`src/rtl/fg_pkg.sv`:
```
// Shared function-generator definitions: measurement FSM encoding, default widths, counter saturation value.
package fg_pkg;

    typedef enum logic [2:0] {
        ST_IDLE,
        ST_SYNC,
        ST_ARM,
        ST_HIGH,
        ST_LOW
    } meas_state_e;

    localparam int FG_CB_DEFAULT = 32;
    localparam int FG_WB_DEFAULT = 16;

    // Counters saturate at all-ones; slice to the counter width at the point of use.
    localparam logic [63:0] FG_SAT_ALL_ONES = '1;

endpackage

```
`src/rtl/fg_waveform_meas_if.sv`:
```
// Result bus of the waveform measurement block: result registers, valid/ack handshake, sticky flags.
interface fg_waveform_meas_if #(
    parameter int COUNTER_BITWIDTH  = 32,
    parameter int WAVEFORM_BITWIDTH = 16
);
    logic        [COUNTER_BITWIDTH-1:0] period_o;
    logic        [COUNTER_BITWIDTH-1:0] on_time_o;
    logic        [COUNTER_BITWIDTH-1:0] rise_time_o;
    logic signed [WAVEFORM_BITWIDTH:0]  peak_o;
    logic signed [WAVEFORM_BITWIDTH:0]  trough_o;
    logic                               meas_valid_o;
    logic                               meas_ack_i;
    logic                               overrun_o;
    logic                               timeout_o;

    modport master (
        output period_o, on_time_o, rise_time_o, peak_o, trough_o,
        output meas_valid_o, overrun_o, timeout_o,
        input  meas_ack_i
    );

    modport slave (
        input  period_o, on_time_o, rise_time_o, peak_o, trough_o,
        input  meas_valid_o, overrun_o, timeout_o,
        output meas_ack_i
    );
endinterface

```
`src/rtl/fg_meas_capture.sv`:
```
// Result registers and valid/ack/overrun handshake; loads in the publish cycle, ack acts on every clock.
// No backpressure: a publish onto an unacked result overwrites it and raises the sticky overrun flag.
module fg_meas_capture
    import fg_pkg::*;
#(
    parameter int COUNTER_BITWIDTH  = FG_CB_DEFAULT,
    parameter int WAVEFORM_BITWIDTH = FG_WB_DEFAULT
) (
    input  logic                                clk_i,
    input  logic                                rstn_i,
    input  logic                                clear_i,
    input  logic                                publish_i,
    input  logic        [COUNTER_BITWIDTH-1:0]  period_i,
    input  logic        [COUNTER_BITWIDTH-1:0]  on_time_i,
    input  logic        [COUNTER_BITWIDTH-1:0]  rise_time_i,
    input  logic signed [WAVEFORM_BITWIDTH:0]   peak_i,
    input  logic signed [WAVEFORM_BITWIDTH:0]   trough_i,
    fg_waveform_meas_if.master                  res
);
    logic                               valid_q, valid_d;
    logic                               ovr_q, ovr_d;
    logic                               load;
    logic        [COUNTER_BITWIDTH-1:0] period_q, on_time_q, rise_q;
    logic signed [WAVEFORM_BITWIDTH:0]  peak_q, trough_q;

    assign load = publish_i && !clear_i;

    always_comb begin
        valid_d = valid_q;
        ovr_d   = ovr_q;
        if (clear_i) begin
            valid_d = 1'b0;
            ovr_d   = 1'b0;
        end else if (publish_i) begin
            // An ack landing with the publish consumes the old result, so no overrun.
            valid_d = 1'b1;
            ovr_d   = res.meas_ack_i ? 1'b0 : (ovr_q | valid_q);
        end else if (res.meas_ack_i) begin
            valid_d = 1'b0;
            ovr_d   = 1'b0;
        end
    end

    always_ff @(posedge clk_i or negedge rstn_i) begin
        if (!rstn_i) begin
            valid_q   <= 1'b0;
            ovr_q     <= 1'b0;
            period_q  <= '0;
            on_time_q <= '0;
            rise_q    <= '0;
            peak_q    <= '0;
            trough_q  <= '0;
        end else begin
            valid_q <= valid_d;
            ovr_q   <= ovr_d;
            if (load) begin
                period_q  <= period_i;
                on_time_q <= on_time_i;
                rise_q    <= rise_time_i;
                peak_q    <= peak_i;
                trough_q  <= trough_i;
            end
        end
    end

    assign res.meas_valid_o = valid_q;
    assign res.overrun_o    = ovr_q;
    assign res.period_o     = period_q;
    assign res.on_time_o    = on_time_q;
    assign res.rise_time_o  = rise_q;
    assign res.peak_o       = peak_q;
    assign res.trough_o     = trough_q;

endmodule

```
`src/rtl/fg_waveform_meas.sv`:
```
// Hysteretic period/ON-time/peak/trough measurement of a signed sample stream; result 1 strobe after rising edge.
// No backpressure (unacked results overwritten, overrun flagged). FG_MEAS_RISETIME_EN builds the rise-time counter.
module fg_waveform_meas
    import fg_pkg::*;
#(
    parameter int COUNTER_BITWIDTH  = FG_CB_DEFAULT,
    parameter int WAVEFORM_BITWIDTH = FG_WB_DEFAULT
) (
    input  logic                              clk_i,
    input  logic                              rstn_i,
    input  logic                              clk_en_i,
    input  logic                              enable_i,
    input  logic signed [WAVEFORM_BITWIDTH:0] sample_i,
    input  logic signed [WAVEFORM_BITWIDTH:0] lo_th_i,
    input  logic signed [WAVEFORM_BITWIDTH:0] hi_th_i,
    fg_waveform_meas_if.master                res
);
    localparam int            CB  = COUNTER_BITWIDTH;
    localparam int            WB  = WAVEFORM_BITWIDTH;
    localparam logic [CB-1:0] SAT = FG_SAT_ALL_ONES[CB-1:0];

    meas_state_e         state_q, state_d;
    logic        [CB-1:0] per_q, per_d, on_q, on_d, rise_pub;
    logic signed [WB:0]   pk_q, pk_d, tr_q, tr_d;
    logic                 tmo_q, tmo_d, publish, above_hi, below_lo;

    assign above_hi = sample_i >= hi_th_i;
    assign below_lo = sample_i <= lo_th_i;

    always_comb begin
        state_d = state_q;
        per_d   = per_q;
        on_d    = on_q;
        pk_d    = pk_q;
        tr_d    = tr_q;
        tmo_d   = tmo_q;
        publish = 1'b0;
        if (!enable_i) begin
            state_d = ST_IDLE;
            tmo_d   = 1'b0;
        end else if (clk_en_i) begin
            case (state_q)
                ST_IDLE: state_d = ST_SYNC;
                ST_SYNC: begin
                    pk_d = sample_i;
                    tr_d = sample_i;
                    if (below_lo) state_d = ST_ARM;
                end
                ST_ARM: begin
                    if (above_hi) begin
                        state_d = ST_HIGH;
                        per_d   = CB'(1);
                        pk_d    = sample_i;
                        tr_d    = sample_i;
                    end
                end
                ST_HIGH, ST_LOW: begin
                    pk_d = (sample_i > pk_q) ? sample_i : pk_q;
                    tr_d = (sample_i < tr_q) ? sample_i : tr_q;
                    if (per_q == SAT) begin
                        tmo_d   = 1'b1;
                        state_d = ST_SYNC;
                    end else if (state_q == ST_HIGH && below_lo) begin
                        // ON and period counters run together from the rise, so ON is a period snapshot.
                        on_d    = per_q;
                        per_d   = per_q + 1'b1;
                        state_d = ST_LOW;
                    end else if (state_q == ST_LOW && above_hi) begin
                        publish = 1'b1;
                        per_d   = CB'(1);
                        pk_d    = sample_i;
                        tr_d    = sample_i;
                        state_d = ST_HIGH;
                    end else begin
                        per_d = per_q + 1'b1;
                    end
                end
                default: state_d = ST_IDLE;
            endcase
        end
    end

    always_ff @(posedge clk_i or negedge rstn_i) begin
        if (!rstn_i) begin
            state_q <= ST_IDLE;
            per_q   <= '0;
            on_q    <= '0;
            pk_q    <= '0;
            tr_q    <= '0;
            tmo_q   <= 1'b0;
        end else begin
            state_q <= state_d;
            per_q   <= per_d;
            on_q    <= on_d;
            pk_q    <= pk_d;
            tr_q    <= tr_d;
            tmo_q   <= tmo_d;
        end
    end

`ifdef FG_MEAS_RISETIME_EN
    logic          rise_run_q, rise_run_d;
    logic [CB-1:0] rise_cnt_q, rise_cnt_d;

    // Count includes both the first sample above lo_th and the detection sample; 0 when they coincide.
    assign rise_pub = rise_run_q ? rise_cnt_q + 1'b1 : '0;

    always_comb begin
        rise_run_d = rise_run_q;
        rise_cnt_d = rise_cnt_q;
        if (!enable_i) begin
            rise_run_d = 1'b0;
        end else if (clk_en_i) begin
            if ((state_q == ST_ARM || state_q == ST_LOW) && !above_hi) begin
                if (below_lo) begin
                    rise_run_d = 1'b0;
                end else if (!rise_run_q) begin
                    rise_run_d = 1'b1;
                    rise_cnt_d = CB'(1);
                end else begin
                    rise_cnt_d = rise_cnt_q + 1'b1;
                end
            end else begin
                rise_run_d = 1'b0;
            end
        end
    end

    always_ff @(posedge clk_i or negedge rstn_i) begin
        if (!rstn_i) begin
            rise_run_q <= 1'b0;
            rise_cnt_q <= '0;
        end else begin
            rise_run_q <= rise_run_d;
            rise_cnt_q <= rise_cnt_d;
        end
    end
`else
    assign rise_pub = '0;
`endif

    fg_meas_capture #(
        .COUNTER_BITWIDTH  (CB),
        .WAVEFORM_BITWIDTH (WB)
    ) u_capture (
        .clk_i       (clk_i),
        .rstn_i      (rstn_i),
        .clear_i     (!enable_i),
        .publish_i   (publish),
        .period_i    (per_q),
        .on_time_i   (on_q),
        .rise_time_i (rise_pub),
        .peak_i      (pk_q),
        .trough_i    (tr_q),
        .res         (res)
    );

    assign res.timeout_o = tmo_q;

endmodule

```
`src/flat_wrapper.sv`:
```
// flat-port wrapper written by rule: the top's interface ports become plain ports
module fg_waveform_meas_flat import fg_pkg::*;
#(
    parameter int COUNTER_BITWIDTH  = FG_CB_DEFAULT,
    parameter int WAVEFORM_BITWIDTH = FG_WB_DEFAULT
)
  (clk_i, rstn_i, clk_en_i, enable_i, sample_i, lo_th_i, hi_th_i, res_period_o, res_on_time_o, res_rise_time_o, res_peak_o, res_trough_o, res_meas_valid_o, res_overrun_o, res_timeout_o, res_meas_ack_i);
  fg_waveform_meas_if #(.COUNTER_BITWIDTH(COUNTER_BITWIDTH), .WAVEFORM_BITWIDTH(WAVEFORM_BITWIDTH)) res_i ();
  input  logic clk_i;
  input  logic rstn_i;
  input  logic clk_en_i;
  input  logic enable_i;
  input  logic signed [WAVEFORM_BITWIDTH:0] sample_i;
  input  logic signed [WAVEFORM_BITWIDTH:0] lo_th_i;
  input  logic signed [WAVEFORM_BITWIDTH:0] hi_th_i;
  output wire logic [$bits(res_i.period_o)-1:0] res_period_o;
  output wire logic [$bits(res_i.on_time_o)-1:0] res_on_time_o;
  output wire logic [$bits(res_i.rise_time_o)-1:0] res_rise_time_o;
  output wire logic [$bits(res_i.peak_o)-1:0] res_peak_o;
  output wire logic [$bits(res_i.trough_o)-1:0] res_trough_o;
  output wire logic [$bits(res_i.meas_valid_o)-1:0] res_meas_valid_o;
  output wire logic [$bits(res_i.overrun_o)-1:0] res_overrun_o;
  output wire logic [$bits(res_i.timeout_o)-1:0] res_timeout_o;
  input wire logic [$bits(res_i.meas_ack_i)-1:0] res_meas_ack_i;
  assign res_period_o = res_i.period_o;
  assign res_on_time_o = res_i.on_time_o;
  assign res_rise_time_o = res_i.rise_time_o;
  assign res_peak_o = res_i.peak_o;
  assign res_trough_o = res_i.trough_o;
  assign res_meas_valid_o = res_i.meas_valid_o;
  assign res_overrun_o = res_i.overrun_o;
  assign res_timeout_o = res_i.timeout_o;
  assign res_i.meas_ack_i = res_meas_ack_i;
  fg_waveform_meas #(.COUNTER_BITWIDTH(COUNTER_BITWIDTH), .WAVEFORM_BITWIDTH(WAVEFORM_BITWIDTH)) u_core (.clk_i(clk_i), .rstn_i(rstn_i), .clk_en_i(clk_en_i), .enable_i(enable_i), .sample_i(sample_i), .lo_th_i(lo_th_i), .hi_th_i(hi_th_i), .res(res_i));
endmodule
```
`config.mk`:
```
export PLATFORM = asap7
export DESIGN_NAME = fg_waveform_meas_flat
export DESIGN_NICKNAME = d
export VERILOG_FILES = /design/src/rtl/fg_pkg.sv /design/src/rtl/fg_waveform_meas_if.sv /design/src/rtl/fg_meas_capture.sv /design/src/rtl/fg_waveform_meas.sv /design/src/flat_wrapper.sv
export SDC_FILE = /design/constraint.sdc
export NUM_CORES = 1
export LEC_CHECK = 0
export BUFFER_PORTS_ARGS = -buffer_cell BUFx2_ASAP7_75t_R
export CAP_MARGIN = 40
export CORE_ASPECT_RATIO = 1.1
export CORE_MARGIN = 2
export CORE_UTILIZATION = 54
export CORNER = TC
export CTS_CLUSTER_SIZE = 40
export DETAILED_ROUTE_END_ITERATION = 12
export PLACE_DENSITY = 0.77
export RECOVER_POWER = 50
export SYNTH_ARGS = -nofsm -noshare
export SYNTH_HDL_FRONTEND = slang
export SYNTH_SLANG_ARGS = --single-unit
export TNS_END_PERCENT = 1
```
`constraint.sdc`:
```
# times in ps, capacitances in fF
create_clock -name clk_i -period 580 [get_ports clk_i]
set_input_delay 29 -clock clk_i [delete_from_list [all_inputs] [get_ports clk_i]]
set_output_delay 29 -clock clk_i [all_outputs]
set_load 1 [all_outputs]
```
# [Yosys cells after proc, flatten, opt, wreduce, memory -nomap -nowiden]
# Index checks and enable logic that the tools add are counted.
[classes] add_sub_neg=1 multipliers=0 div_mod_pow=0 n_lt_le_gt_ge=4 eq_ne=14 shift=0 n_mux=40 n_bitwise=2 reduce_logical=12
[ops] cell="$mux W17" n=9
[ops] cell="$mux W32" n=4
[ops] cell="$pmux W17 S3" n=2
[ops] cell="$pmux W32 S2" n=1
[ops] cell="$add A32 B1 Y32 const B" n=1
[ops] cell="$eq A32 B32 Y1 const B" n=1
[ops] cell="$mux W3" n=7
[ops] cell="$ge A17 B17 Y1" n=1
[ops] cell="$gt A17 B17 Y1" n=1
[ops] cell="$le A17 B17 Y1" n=1
[ops] cell="$lt A17 B17 Y1" n=1
[ops] cell="$mux W1" n=16
[ops] cell="$pmux W3 S4" n=1
[ops] cell="$reduce_and A5 Y1" n=2
[ops] cell="$reduce_and A4 Y1" n=2
[ops] cell="$eq A3 B2 Y1 const B" n=2
[ops] cell="$ne A2 B1 Y1 const B" n=3
[ops] cell="$ne A3 B2 Y1 const B" n=2
[ops] cell="$ne A5 B2 Y1 const B" n=1
[ops] cell="$ne A2 B2 Y1 const B" n=2
[ops] cell="$eq A3 B1 Y1 const B" n=1
[ops] cell="$eq A3 B3 Y1 const B" n=1
[ops] cell="$logic_and A1 B1 Y1" n=3
[ops] cell="$logic_not A3 Y1" n=1
[ops] cell="other kinds (7)" n=7
[totals] regBits=202 latchBits=0 ram_bits=0 romBits=0 in_bits=56 out_inout_bits=133 word_cells=85 memories=0

# [Depth between registers and ports, before layout]
# Gate-level depths: netlist (run 1).
[depth] word_depth=10 depth_mapped=13 ltp_nobuf=9

# [Cells and area by module]
# From an unflattened synthesis (run 1), not the netlist that was laid out.
[unflattened] hier_cells=1308 hier_area_um2=182.410
[modules_own_cells] mod="fg_waveform_meas" n_inst=1 cells_each=731 area_per_inst_um2=97.496 seq_area_each_um2=38.666
[modules_own_cells] mod="fg_meas_capture" n_inst=1 cells_each=577 area_per_inst_um2=84.914 seq_area_each_um2=50.039

# [Worst setup path after synthesis (run 1)]
# No wires, ideal clock.
[synth_timing] path_type="register to register" startpoint="reg u_core.per_q[1]" endpoint="reg u_core.per_q[23]" arrival_ps=428.4 path_slack_ps=126.4 path_stages_with_launch=13 synth_period_minus_slack_ps=453.6 cell_sequence="DFFASRHQNx1 > BUFx6f > OR4x1 > OR5x1 > OR4x2 > OR3x1 > OA21x2 > NOR2x2 > OR2x2 > BUFx6f > BUFx12f > AOI21x1 > AOI21x1"
[synth_via] elab_chain_cells=5
[synth_rtl] element="start: declaration" line_no="fg_waveform_meas.sv:23" source="logic [CB-1:0] per_q, per_d, on_q, on_d, rise_pub;"
[synth_rtl] element="start signal: assignment" line_no="fg_waveform_meas.sv:93" source="per_q <= per_d;"
[synth_rtl] element="$add A32 B1 Y32" line_no="fg_waveform_meas.sv:66, fg_waveform_meas.sv:75"
[synth_rtl] element="$mux W32" line_no="fg_waveform_meas.sv:68" source="end else if (state_q == ST_LOW && above_hi) begin"
[synth_rtl] element="$mux W32" line_no="fg_waveform_meas.sv:63" source="end else if (state_q == ST_HIGH && below_lo) begin"
[synth_rtl] element="$mux W32" line_no="fg_waveform_meas.sv:60" source="if (per_q == SAT) begin"
[synth_rtl] element="$pmux W32 S2" line_no="fg_waveform_meas.sv:42" source="case (state_q)"
# Parallel ways exist; a longest one is shown, timed or not. The select of a mux whose other input is x is not followed.
# A chain may end at the register's enable or synchronous reset.

# [Worst setup path after layout (run 1)]
[layout_timing] startpoint="reg u_core.per_q[2]" endpoint="reg u_core.u_capture.trough_q[14] (netlist: u_core.u_capture.res.trough_o[14])"
[layout_via] elab_chain_cells=6
[layout_rtl] element="$eq A32 B32 Y1" line_no="fg_waveform_meas.sv:60"
[layout_rtl] element="$mux W1" line_no="fg_waveform_meas.sv:60"
[layout_rtl] element="$mux W1" line_no="fg_waveform_meas.sv:42"
[layout_rtl] element="$mux W1" line_no="fg_waveform_meas.sv:41" source="end else if (clk_en_i) begin"
[layout_rtl] element="$mux W1" line_no="fg_waveform_meas.sv:38" source="if (!enable_i) begin"
[layout_rtl] element="$logic_and A1 B1 Y1" line_no="fg_meas_capture.sv:26" source="assign load = publish_i && !clear_i;"
[layout_rtl] element="end signal: assignment" line_no="fg_meas_capture.sv:61" source="trough_q <= trough_i;"
[layout_rtl] element="end: declaration" line_no="fg_meas_capture.sv:24" source="logic signed [WAVEFORM_BITWIDTH:0] peak_q, trough_q;"
# No other way between the ends.

==> results of run 1 <==
## what timing repair did
item                                    CTS  global route
resized for setup                         0             1
hold buffers                             46             1
endpoints found under the setup margin    0            13
hold endpoints to repair                 84             4
setup buffers                             0             5
## per-stage QoR
stage	util	instances	hold WS, ps	setup WS [ps]	total power, uW
after floorplan	-	1370	7.837	126.4	797.7
after global placement	0.6086	1574	44.54	58.60	856.5
after detailed placement	0.6086	1574	43.27	48.82	862.5
after CTS	0.6418	1664	3.052	48.27	1221
after global routing	0.6432	1670	1.381	27.12	1265
final	0.6432	1670	5.690	32.42	1224
## cell type report
cell class | count | area (sq um) | area share
timing repair buffer | 219 | 16.33 | 0.08466
clock buffer | 42 | 6.401 | 0.03318
tie | 234 | 10.24 | 0.05306
tap | 134 | 3.907 | 0.02026
multi-input combinational | 686 | 72.65 | 0.3766
clock inverter | 2 | 0.1895 | 0.0009826
sequential | 202 | 76.57 | 0.3970
inverter | 151 | 6.605 | 0.03424
## cells by family after synthesis
family / share of synthesized area
adder cells (fa/ha/maj): 0.007948
buffers and inverters: 0.09591
XOR/XNOR: 0.04080
AND/OR/NAND/NOR: 0.1654
flip-flops: 0.4638
other: 0.0005299
AO/OA/AOI/OAI: 0.2256
## sequential cells by signal, indices dropped and copies added, names as in the netlist
name	cells
u_core.u_capture.res.period_o	32
u_core.u_capture.res.meas_valid_o	1
u_core.state_q	3
u_core.pk_q	17
u_core.res.timeout_o	1
u_core.u_capture.res.trough_o	17
u_core.on_q	32
u_core.u_capture.res.overrun_o	1
u_core.u_capture.res.peak_o	17
u_core.per_q	32
u_core.tr_q	17
u_core.u_capture.res.on_time_o	32
## worst min-delay path: cells and delay by family
kind                   cells  cell delay, ps
AOI/OAI and AO/OA          1              23
buffers and inverters      3              63
## placed cells by master, fill, tap and decap left out, types with 28 or more instances in the layout
cell | synthesis | final
AND2x2 | 46 | 46
AO21x1 | 49 | 49
AOI21x1 | 29 | 29
BUFx2 | 65 | 211
BUFx8 | 0 | 28
DFFASRHQNx1 | 202 | 202
INVx1 | 151 | 151
NAND2x1 | 138 | 137
OA21x2 | 160 | 160
OR3x1 | 29 | 29
TIEHIx1 | 1 | 202
TIELOx1 | 1 | 32
XOR2x2 | 33 | 33
## cells in the mapped netlist, drive strengths merged, types with 9 or more instances
master	number
DFFASRHQN	202
OA21	160
INV	151
NAND2	138
BUF	97
AO21	54
AND2	46
XOR2	33
AOI21	29
OR3	29
NOR2	21
OA211	20
OAI21	20
OR2	20
OR4	17
AND3	11
AO221	10
MAJ	10
XNOR2	9
## power breakdown
group	total (uW)	internal, uW	switching [uW]
registers	520	425	94.3
clock network	355	208	147
logic	349	197	153
total	1220	830	394
## path summary, 6_finish.rpt
kind / start / endpoint / slack (ps) / depth (start not counted)
setup / recovery: u_core.per_q[2] / u_core.u_capture.res.trough_o[14] / 32 / 9
hold / removal: sample_i[16] / u_core.pk_q[16] / 6 / 4
setup reg to reg: u_core.per_q[2] / u_core.u_capture.res.trough_o[14] / 32 / 9
hold reg to reg: u_core.on_q[6] / u_core.on_q[6] / 59 / 1
max in group asynchronous: rstn_i / u_core.u_capture.res.on_time_o[3] / 235 / 5
min in group asynchronous: rstn_i / u_core.u_capture.res.peak_o[7] / 31 / 5
## routing by layer
metal  wire length (microns)  vias to the layer above
M7                         0                        -
M6                         0                        0
M5                       103                        0
M4                       439                      117
M3                      1815                      696
M2                      1195                     6359
M1                         -                     4260
==> impl_metrics.toml, run 1 <==
[run_status]
run_status = "finished with violations"
violated_checks = "capacitance limit, slew limit"

[floorplan]
die_h_microns = 22.34
core_region_area_sq_um = 299.9
initial_utilization = 0.5505
dieArea_sq_um = 461.7
io-pin-count = 189
die_w_microns = 20.67
placementRows = 67

[cts]
clk_root_buffer_cell = "BUFx4"
worst_skew_pair.late_latency_ps = 96
clock_tree.htree_level_count = 1
cts.path.max_buffers = 3
cts-buffers-inserted = 25
clk_transition_reported_paths_ps = 16
cts.sink_count = 202
tritoncts = "done"

[global_routing]
grt_first_pass_wirelength_microns = 5533
grt.overflow.total = 0
grtUsagem3 = 0.1941
m4_usage = 0.03860
grt_util_all_layers = 0.09014
grt_start_max_net_pins = 157
first_global_vias = 10470
global_route.usage.m2 = 0.1873
grt.busiest_layer = "M3"

[logic_synthesis]
netlist-cell-type-count = 46
mappedNetlistArea_sq_um = 165.1
netlist_instances = 1138
async_flop_share = 1.000
yosysWarnings = 1
post-synth-top-area-fraction = 0.4638
ys_top_cells_by_area = "DFFASRHQNx1, OA21x2, NAND2x1"
synth.ff_latch_count = 202
post-synth-top-area-cell = "DFFASRHQNx1"
yosys_most_used_dff = "DFFASRHQNx1"
yosysSeqAreaShare = 0.4638
syn_avg_cell_area_sq_um = 0.1451

[setup_path]
critPathLaunchType = "flip-flop"
cp.required_ps = 655
crit_path_top_delay_cell = "DFFASRHQNx1"
critical_path_buf_inv_count = 1
crit_fanout = 72
critPathKind = "reg2reg"
cell_family_contributing_the_most_delay_on_the_critical_path = "simple AND/OR/NAND/NOR gates"
slowest_delay_ps = 72
crit_arrival_ps = 623
endpoint_kind = "flip-flop"
crit_chain = "OR4x1 -> OR5x1 -> OR4x2 -> NOR3x1 -> NOR2x2 -> AND2x2 -> BUFx6f -> NAND2x1 -> OA21x2"

[drt]
routedWlPerCell_microns = 2.128
drt-initial-drc-count = 265
via_per_inst = 6.846
num_vias = 11430
drc_violations_left = 0
total_routed_wirelength_microns = 3554
drt.antenna.violating_nets = 0
drtPass1Iterations = 4

[timing]
maxSlewHeadroom = -1.671
worst_pin_slew_ps = 854.8
timing.final.setup_violations = 0
final.setup.tns_ps = 0
period_minus_slack_ps = 547.6
fin_skew_ps = 8.159
hold_violation_count_in_the_final_report = 0
final-max-slew-violation-count = 157
max_freq_mhz = 1826
timing.final.crit_share = 0.9441
rsz0062_at_grt = "false"

[placed_design]
dp_hpwl_microns = 2553
place_congestion = 0.5722
placement.io_buffers = 156
post_dp_cell_area_sq_um = 182.5

[hold_path]
hold_path_class = "in2reg"

[flow_run]
max_cap_violations = 1

[cells_and_area]
finish.net_count = 1575
fillers = 1582
flow.area_growth_from_synthesis_pct = 16.84
fraction_of_layout_cells_with_a_size_suffix_above_1 = 0.3802
antenna-diode-count = 0
final_design_area_no_fill_sq_um = 192.9

[power]
power_leakage_uw = 0.1433
power_per_cell_area_nw_per_um2 = 6344
vdd.ir_drop.worst_v = 0.003314
Note: power is estimated with default switching activity, not from simulation.
==> run 2: changes to the inputs <==
--- a/config.mk
+++ b/config.mk
@@ -15,6 +15,7 @@
 export DETAILED_ROUTE_END_ITERATION = 12
 export PLACE_DENSITY = 0.77
 export RECOVER_POWER = 50
+export REMOVE_ABC_BUFFERS = 1
 export SYNTH_ARGS = -nofsm -noshare
 export SYNTH_HDL_FRONTEND = slang
 export SYNTH_SLANG_ARGS = --single-unit
==> run 2 against run 1 <==
The flow still finishes with violations (capacitance limit, slew limit). Die area is the same. Core utilization shrank 0.22 points. Fmax grew 2.7%. Clock skew shrank 0.40 ps. Via count shrank 1.1%. Critical path depth is the same. Sequential power is essentially flat.
==> impl_metrics.toml, run 2 (synthesized netlist as in run 1, its figures left out) <==
[timing]
final-max-slew-violation-count = 204
rsz0062_at_grt = "false"
worst_pin_slew_ps = 529.1
max_freq_mhz = 1875
fin_skew_ps = 7.757
maxSlewHeadroom = -0.6536
hold_violation_count_in_the_final_report = 0
timing.final.setup_violations = 0
period_minus_slack_ps = 533.3
finalWorstSetupSlack_ps = 46.70
timing.final.crit_share = 0.9195

[global_routing]
grt.overflow.total = 0
grt_first_pass_wirelength_microns = 5450
grt_start_max_net_pins = 114
first_global_vias = 10330
grt_util_all_layers = 0.08803
global_route.usage.m2 = 0.2012
m4_usage = 0.03300
grtUsagem3 = 0.1797
grt.busiest_layer = "M2"

[power]
comb_power_share = 0.283
switching_power_uw = 385.9
internal_uw = 814.7
power.share.clock = 0.284
power_per_cell_area_nw_per_um2 = 6246
vdd.ir_drop.worst_v = 0.003007
netSwitchingFraction = 0.3214
power_leakage_uw = 0.1423
share_seq_of_total_power = 0.434

[drt]
drt.antenna.violating_nets = 0
total_routed_wirelength_microns = 3448
drtPass1Iterations = 4
routedWlPerCell_microns = 2.071
drt-initial-drc-count = 456
drc_violations_left = 0
num_vias = 11310
via_per_inst = 6.793

[cts]
cts.sink_count = 202
cts-buffers-inserted = 24
clk_root_buffer_cell = "BUFx4"
tritoncts = "done"
clock_tree.htree_level_count = 1
clk_transition_reported_paths_ps = 16
worst_skew_pair.late_latency_ps = 97
cts.path.max_buffers = 3

[setup_path]
crit_chain = "OR5x1 -> OR5x1 -> OR4x2 -> NOR3x1 -> NOR2x2 -> AND2x2 -> BUFx10 -> NAND2x1 -> OA21x2"
endpoint_kind = "flip-flop"
crit_fanout = 95
critPathLaunchType = "flip-flop"
crit_path_top_delay_cell = "DFFASRHQNx1"
critical_path_buf_inv_count = 1
critPathKind = "reg2reg"
slowest_delay_ps = 87
cp.required_ps = 653
cell_family_contributing_the_most_delay_on_the_critical_path = "simple AND/OR/NAND/NOR gates"
crit_arrival_ps = 607
cell_mode_on_critical_path = "OR5x1"

[cells_and_area]
flow.area_growth_from_synthesis_pct = 16.44
finish.net_count = 1572
final_design_area_no_fill_sq_um = 192.2
final_cells = 1665
finalCoreUtilization = 0.6410
fraction_of_layout_cells_with_a_size_suffix_above_1 = 0.3775
final_common_cell = "BUFx2"
top_library_cells_by_usage_in_the_layout_fill_and_taps_aside = "BUFx2, DFFASRHQNx1, TIEHIx1"
antenna-diode-count = 0

[placed_design]
post_dp_cell_area_sq_um = 182.6
place_inst = 1575
place_congestion = 0.5638
placement.io_buffers = 156
pre_cts_ws_ps = 65.59
dp_hpwl_microns = 2492

[floorplan]
die_h_microns = 22.34
die_w_microns = 20.67
initial_utilization = 0.5505
core_region_area_sq_um = 299.9
io-pin-count = 189
dieArea_sq_um = 461.7
placementRows = 67

[flow_run]
max_cap_violations = 1

[hold_path]
hold_path_class = "in2reg"

[run_status]
run_status = "finished with violations"
violated_checks = "capacitance limit, slew limit"
-- run 2: cell types whose count changed in the layout (fill, tap and decap cells not counted), sizes merged --
cell / before / now
BUF: 261 / 257
INV: 153 / 152
-- run 2: metal layers --
metal	routed length, microns	up-vias
M1	-	4252
M2	1232	6246
M3	1695	706
M4	420	106
M5	100	0
M6	0	0
M7	0	-
-- run 2: power groups by stage --
stage / Combinational [uW] / Clock [uW] / Sequential, uW
2_1_floorplan: 262 / 0 / 514
3_3_place_gp: 330 / 0 / 527
3_5_place_dp: 334 / 0 / 528
4_1_cts: 341 / 345 / 520
5_1_grt: 358 / 359 / 527
6_report: 339 / 341 / 521
-- run 2: worst min-delay path, cell delays in order --
cell and delay (ps):
BUFx2 15, BUFx2 28, BUFx2 25, OA21x2 22
-- run 2: cell type report --
| type | count | area, sq um |
|---|---|---|
| multi-input combinational | 686 | 72.59 |
| sequential | 202 | 76.57 |
| timing repair buffer | 217 | 16.13 |
| fill | 1622 | 107.7 |
| clock buffer | 40 | 6.124 |
| tie | 234 | 10.24 |
| clock inverter | 1 | 0.07290 |
| tap | 134 | 3.907 |
| inverter | 151 | 6.605 |
-- run 2: per-stage QoR --
stage / power [uW] / hold WS [ps] / TNS [ps]
global route: 1245 / 2.630 / 0
CTS: 1206 / 0.02263 / 0
finish: 1201 / 8.826 / 0
floorplan: 776.3 / 7.837 / -9909
global placement: 856.4 / 59.05 / 0
detailed placement: 861.7 / 59.95 / 0
-- run 2: worst paths after layout --
| path | endpoint | startpoint | depth (start not counted) | slack [ps] |
|---|---|---|---|---|
| setup / recovery | u_core.u_capture.res.on_time_o[21] | u_core.per_q[8] | 9 | 47 |
| hold / removal | u_core.tr_q[15] | sample_i[15] | 4 | 9 |
| setup reg to reg | u_core.u_capture.res.on_time_o[21] | u_core.per_q[8] | 9 | 47 |
| hold reg to reg | u_core.on_q[31] | u_core.on_q[31] | 1 | 60 |
| max in group asynchronous | u_core.u_capture.res.trough_o[1] | rstn_i | 6 | 337 |
| min in group asynchronous | u_core.u_capture.res.on_time_o[11] | rstn_i | 6 | 82 |
-- run 2: what timing repair did --
action,in CTS,in global routing
setup buffers,0,0
hold buffers,47,2
endpoints found under the hold margin,126,4
==> run 3: changes to the inputs <==
--- a/config.mk
+++ b/config.mk
@@ -13,6 +13,7 @@
 export CORNER = TC
 export CTS_CLUSTER_SIZE = 40
 export DETAILED_ROUTE_END_ITERATION = 12
+export HOLD_SLACK_MARGIN = 3.0
 export PLACE_DENSITY = 0.77
 export RECOVER_POWER = 50
 export REMOVE_ABC_BUFFERS = 1
==> constraint.sdc (replaced) <==
# times in ps, capacitances in fF
create_clock -name clk_i -period 580 [get_ports clk_i]
set_input_delay 58 -clock clk_i [delete_from_list [all_inputs] [get_ports clk_i]]
set_output_delay 58 -clock clk_i [all_outputs]
set_load 1 [all_outputs]
==> run 3 against run 2 <==
The run still ends with capacitance limit, slew limit unresolved. Non-clock buffer count shrank 26. Die area is the same. Sequential cell count is the same. Critical endpoint is now u_core.u_capture.res.period_o[20]. Largest power group unchanged.
==> impl_metrics.toml, run 3 (synthesized netlist as in run 1, its figures left out) <==
[run_status]
run_status = "finished with violations"
violated_checks = "capacitance limit, slew limit"

[cts]
clock_tree.htree_level_count = 1
cts_hold_repair.buffers = 20
cts.sink_count = 202
cts.path.max_buffers = 3
worst_skew_pair.late_latency_ps = 98
tritoncts = "done"
clk_root_buffer_cell = "BUFx4"
post_cts.resized_instances = 0
cts-buffers-inserted = 24
cts.repair_timing.setup_buffer_count = 0
clk_transition_reported_paths_ps = 16

[timing]
rsz0062_at_grt = "false"
timing.final.setup_violations = 0
timing.final.crit_share = 0.9240
maxSlewHeadroom = -0.6341
max_freq_mhz = 1866
fin_skew_ps = 8.184
hold_violation_count_in_the_final_report = 0
final.setup.tns_ps = 0
period_minus_slack_ps = 535.9
finalWorstSetupSlack_ps = 44.09
finalHoldWorstSlack_ps = 10.51
final-max-slew-violation-count = 205
worst_pin_slew_ps = 522.9

[floorplan]
io-pin-count = 189
core_region_area_sq_um = 299.9
die_w_microns = 20.67
dieArea_sq_um = 461.7
placementRows = 67
die_h_microns = 22.34
initial_utilization = 0.5505

[setup_path]
cp.required_ps = 653
crit_fanout = 95
endpoint_kind = "flip-flop"
crit_arrival_ps = 609
crit_path_top_delay_cell = "DFFASRHQNx1"
critPathLaunchType = "flip-flop"
cell_mode_on_critical_path = "OR5x1"
reg2reg_setup_slack_ps = 44
crit_chain = "OR5x1 -> OR5x1 -> OR4x2 -> NOR3x1 -> NOR2x2 -> AND2x2 -> BUFx10 -> NAND2x1 -> OA21x2"
slowest_delay_ps = 82
critPathKind = "reg2reg"

[power]
power_leakage_uw = 0.1397
vdd.ir_drop.worst_v = 0.004388
power_per_cell_area_nw_per_um2 = 6208

[drt]
drt-initial-drc-count = 292
drc_violations_left = 0
via_per_inst = 6.831
num_vias = 11170
drtPass1Iterations = 4
total_routed_wirelength_microns = 3422
routedWlPerCell_microns = 2.093
drt.antenna.violating_nets = 0

[placed_design]
place_inst = 1577
placement.io_buffers = 156
pre_cts_ws_ps = 64.08
place_congestion = 0.5674
dp_hpwl_microns = 2525

[global_routing]
grt.overflow.total = 0
first_global_vias = 10090
grt_first_pass_wirelength_microns = 5387
grt_start_max_net_pins = 110
grt_util_all_layers = 0.08688

[hold_path]
hold_path_class = "in2reg"

[cells_and_area]
finish.net_count = 1546
top_library_cells_by_usage_in_the_layout_fill_and_taps_aside = "DFFASRHQNx1, TIEHIx1, BUFx2"
flow.area_growth_from_synthesis_pct = 14.92
final_cells = 1635
fraction_of_layout_cells_with_a_size_suffix_above_1 = 0.3651
antenna-diode-count = 0

[flow_run]
max_cap_violations = 1
==> run 3: path summary, 6_finish.rpt <==
check	cells after the start	endpoint	start
max	9	u_core.u_capture.res.period_o[20]	u_core.per_q[10]
min	2	u_core.tr_q[10]	sample_i[10]
max reg2reg	9	u_core.u_capture.res.period_o[20]	u_core.per_q[10]
min reg2reg	1	u_core.on_q[8]	u_core.on_q[8]
max in group asynchronous	4	u_core.u_capture.res.trough_o[1]	rstn_i
min in group asynchronous	3	u_core.u_capture.res.on_time_o[9]	rstn_i
==> run 3: critical path: cells and delay by family (launching register included) <==
kind	cells	cell delay [ps]
simple gates	7	305
flops	1	82
buf+inv	1	29
compound gates	1	27
==> run 3: area by class of cell <==
type	count	area (sq um)
clock buffer	37	5.570
fill	1637	110.2
inverter	151	6.605
multi-input combinational	686	72.59
sequential	202	76.57
tap	134	3.907
tie	234	10.24
timing repair buffer	191	14.23
==> run 3: metrics by stage <==
step | area (sq um) | utilization | power [uW]
after CTS | 189.8 | 0.6329 | 1181
after floorplan | 166.0 | - | 776.3
after global routing | 189.7 | 0.6326 | 1219
after detailed placement | 182.8 | 0.6095 | 864.3
final | 189.7 | 0.6326 | 1178
after global placement | 182.8 | 0.6095 | 858.0
==> run 3: routing by layer <==
metal | GRT usage | share of wire | wire, microns
M7 | 0 | 0 | 0
M3 | 0.1779 | 0.49 | 1684
M2 | 0.1964 | 0.36 | 1225
M4 | 0.03283 | 0.12 | 410
M6 | 0 | 0 | 0
M5 | 0.01670 | 0.030 | 102
==> run 3: report_power, final <==
part           internal [uW]  switching [uW]
registers                425            94.9
clock network            178             139
logic                    191             149
total                    794             383
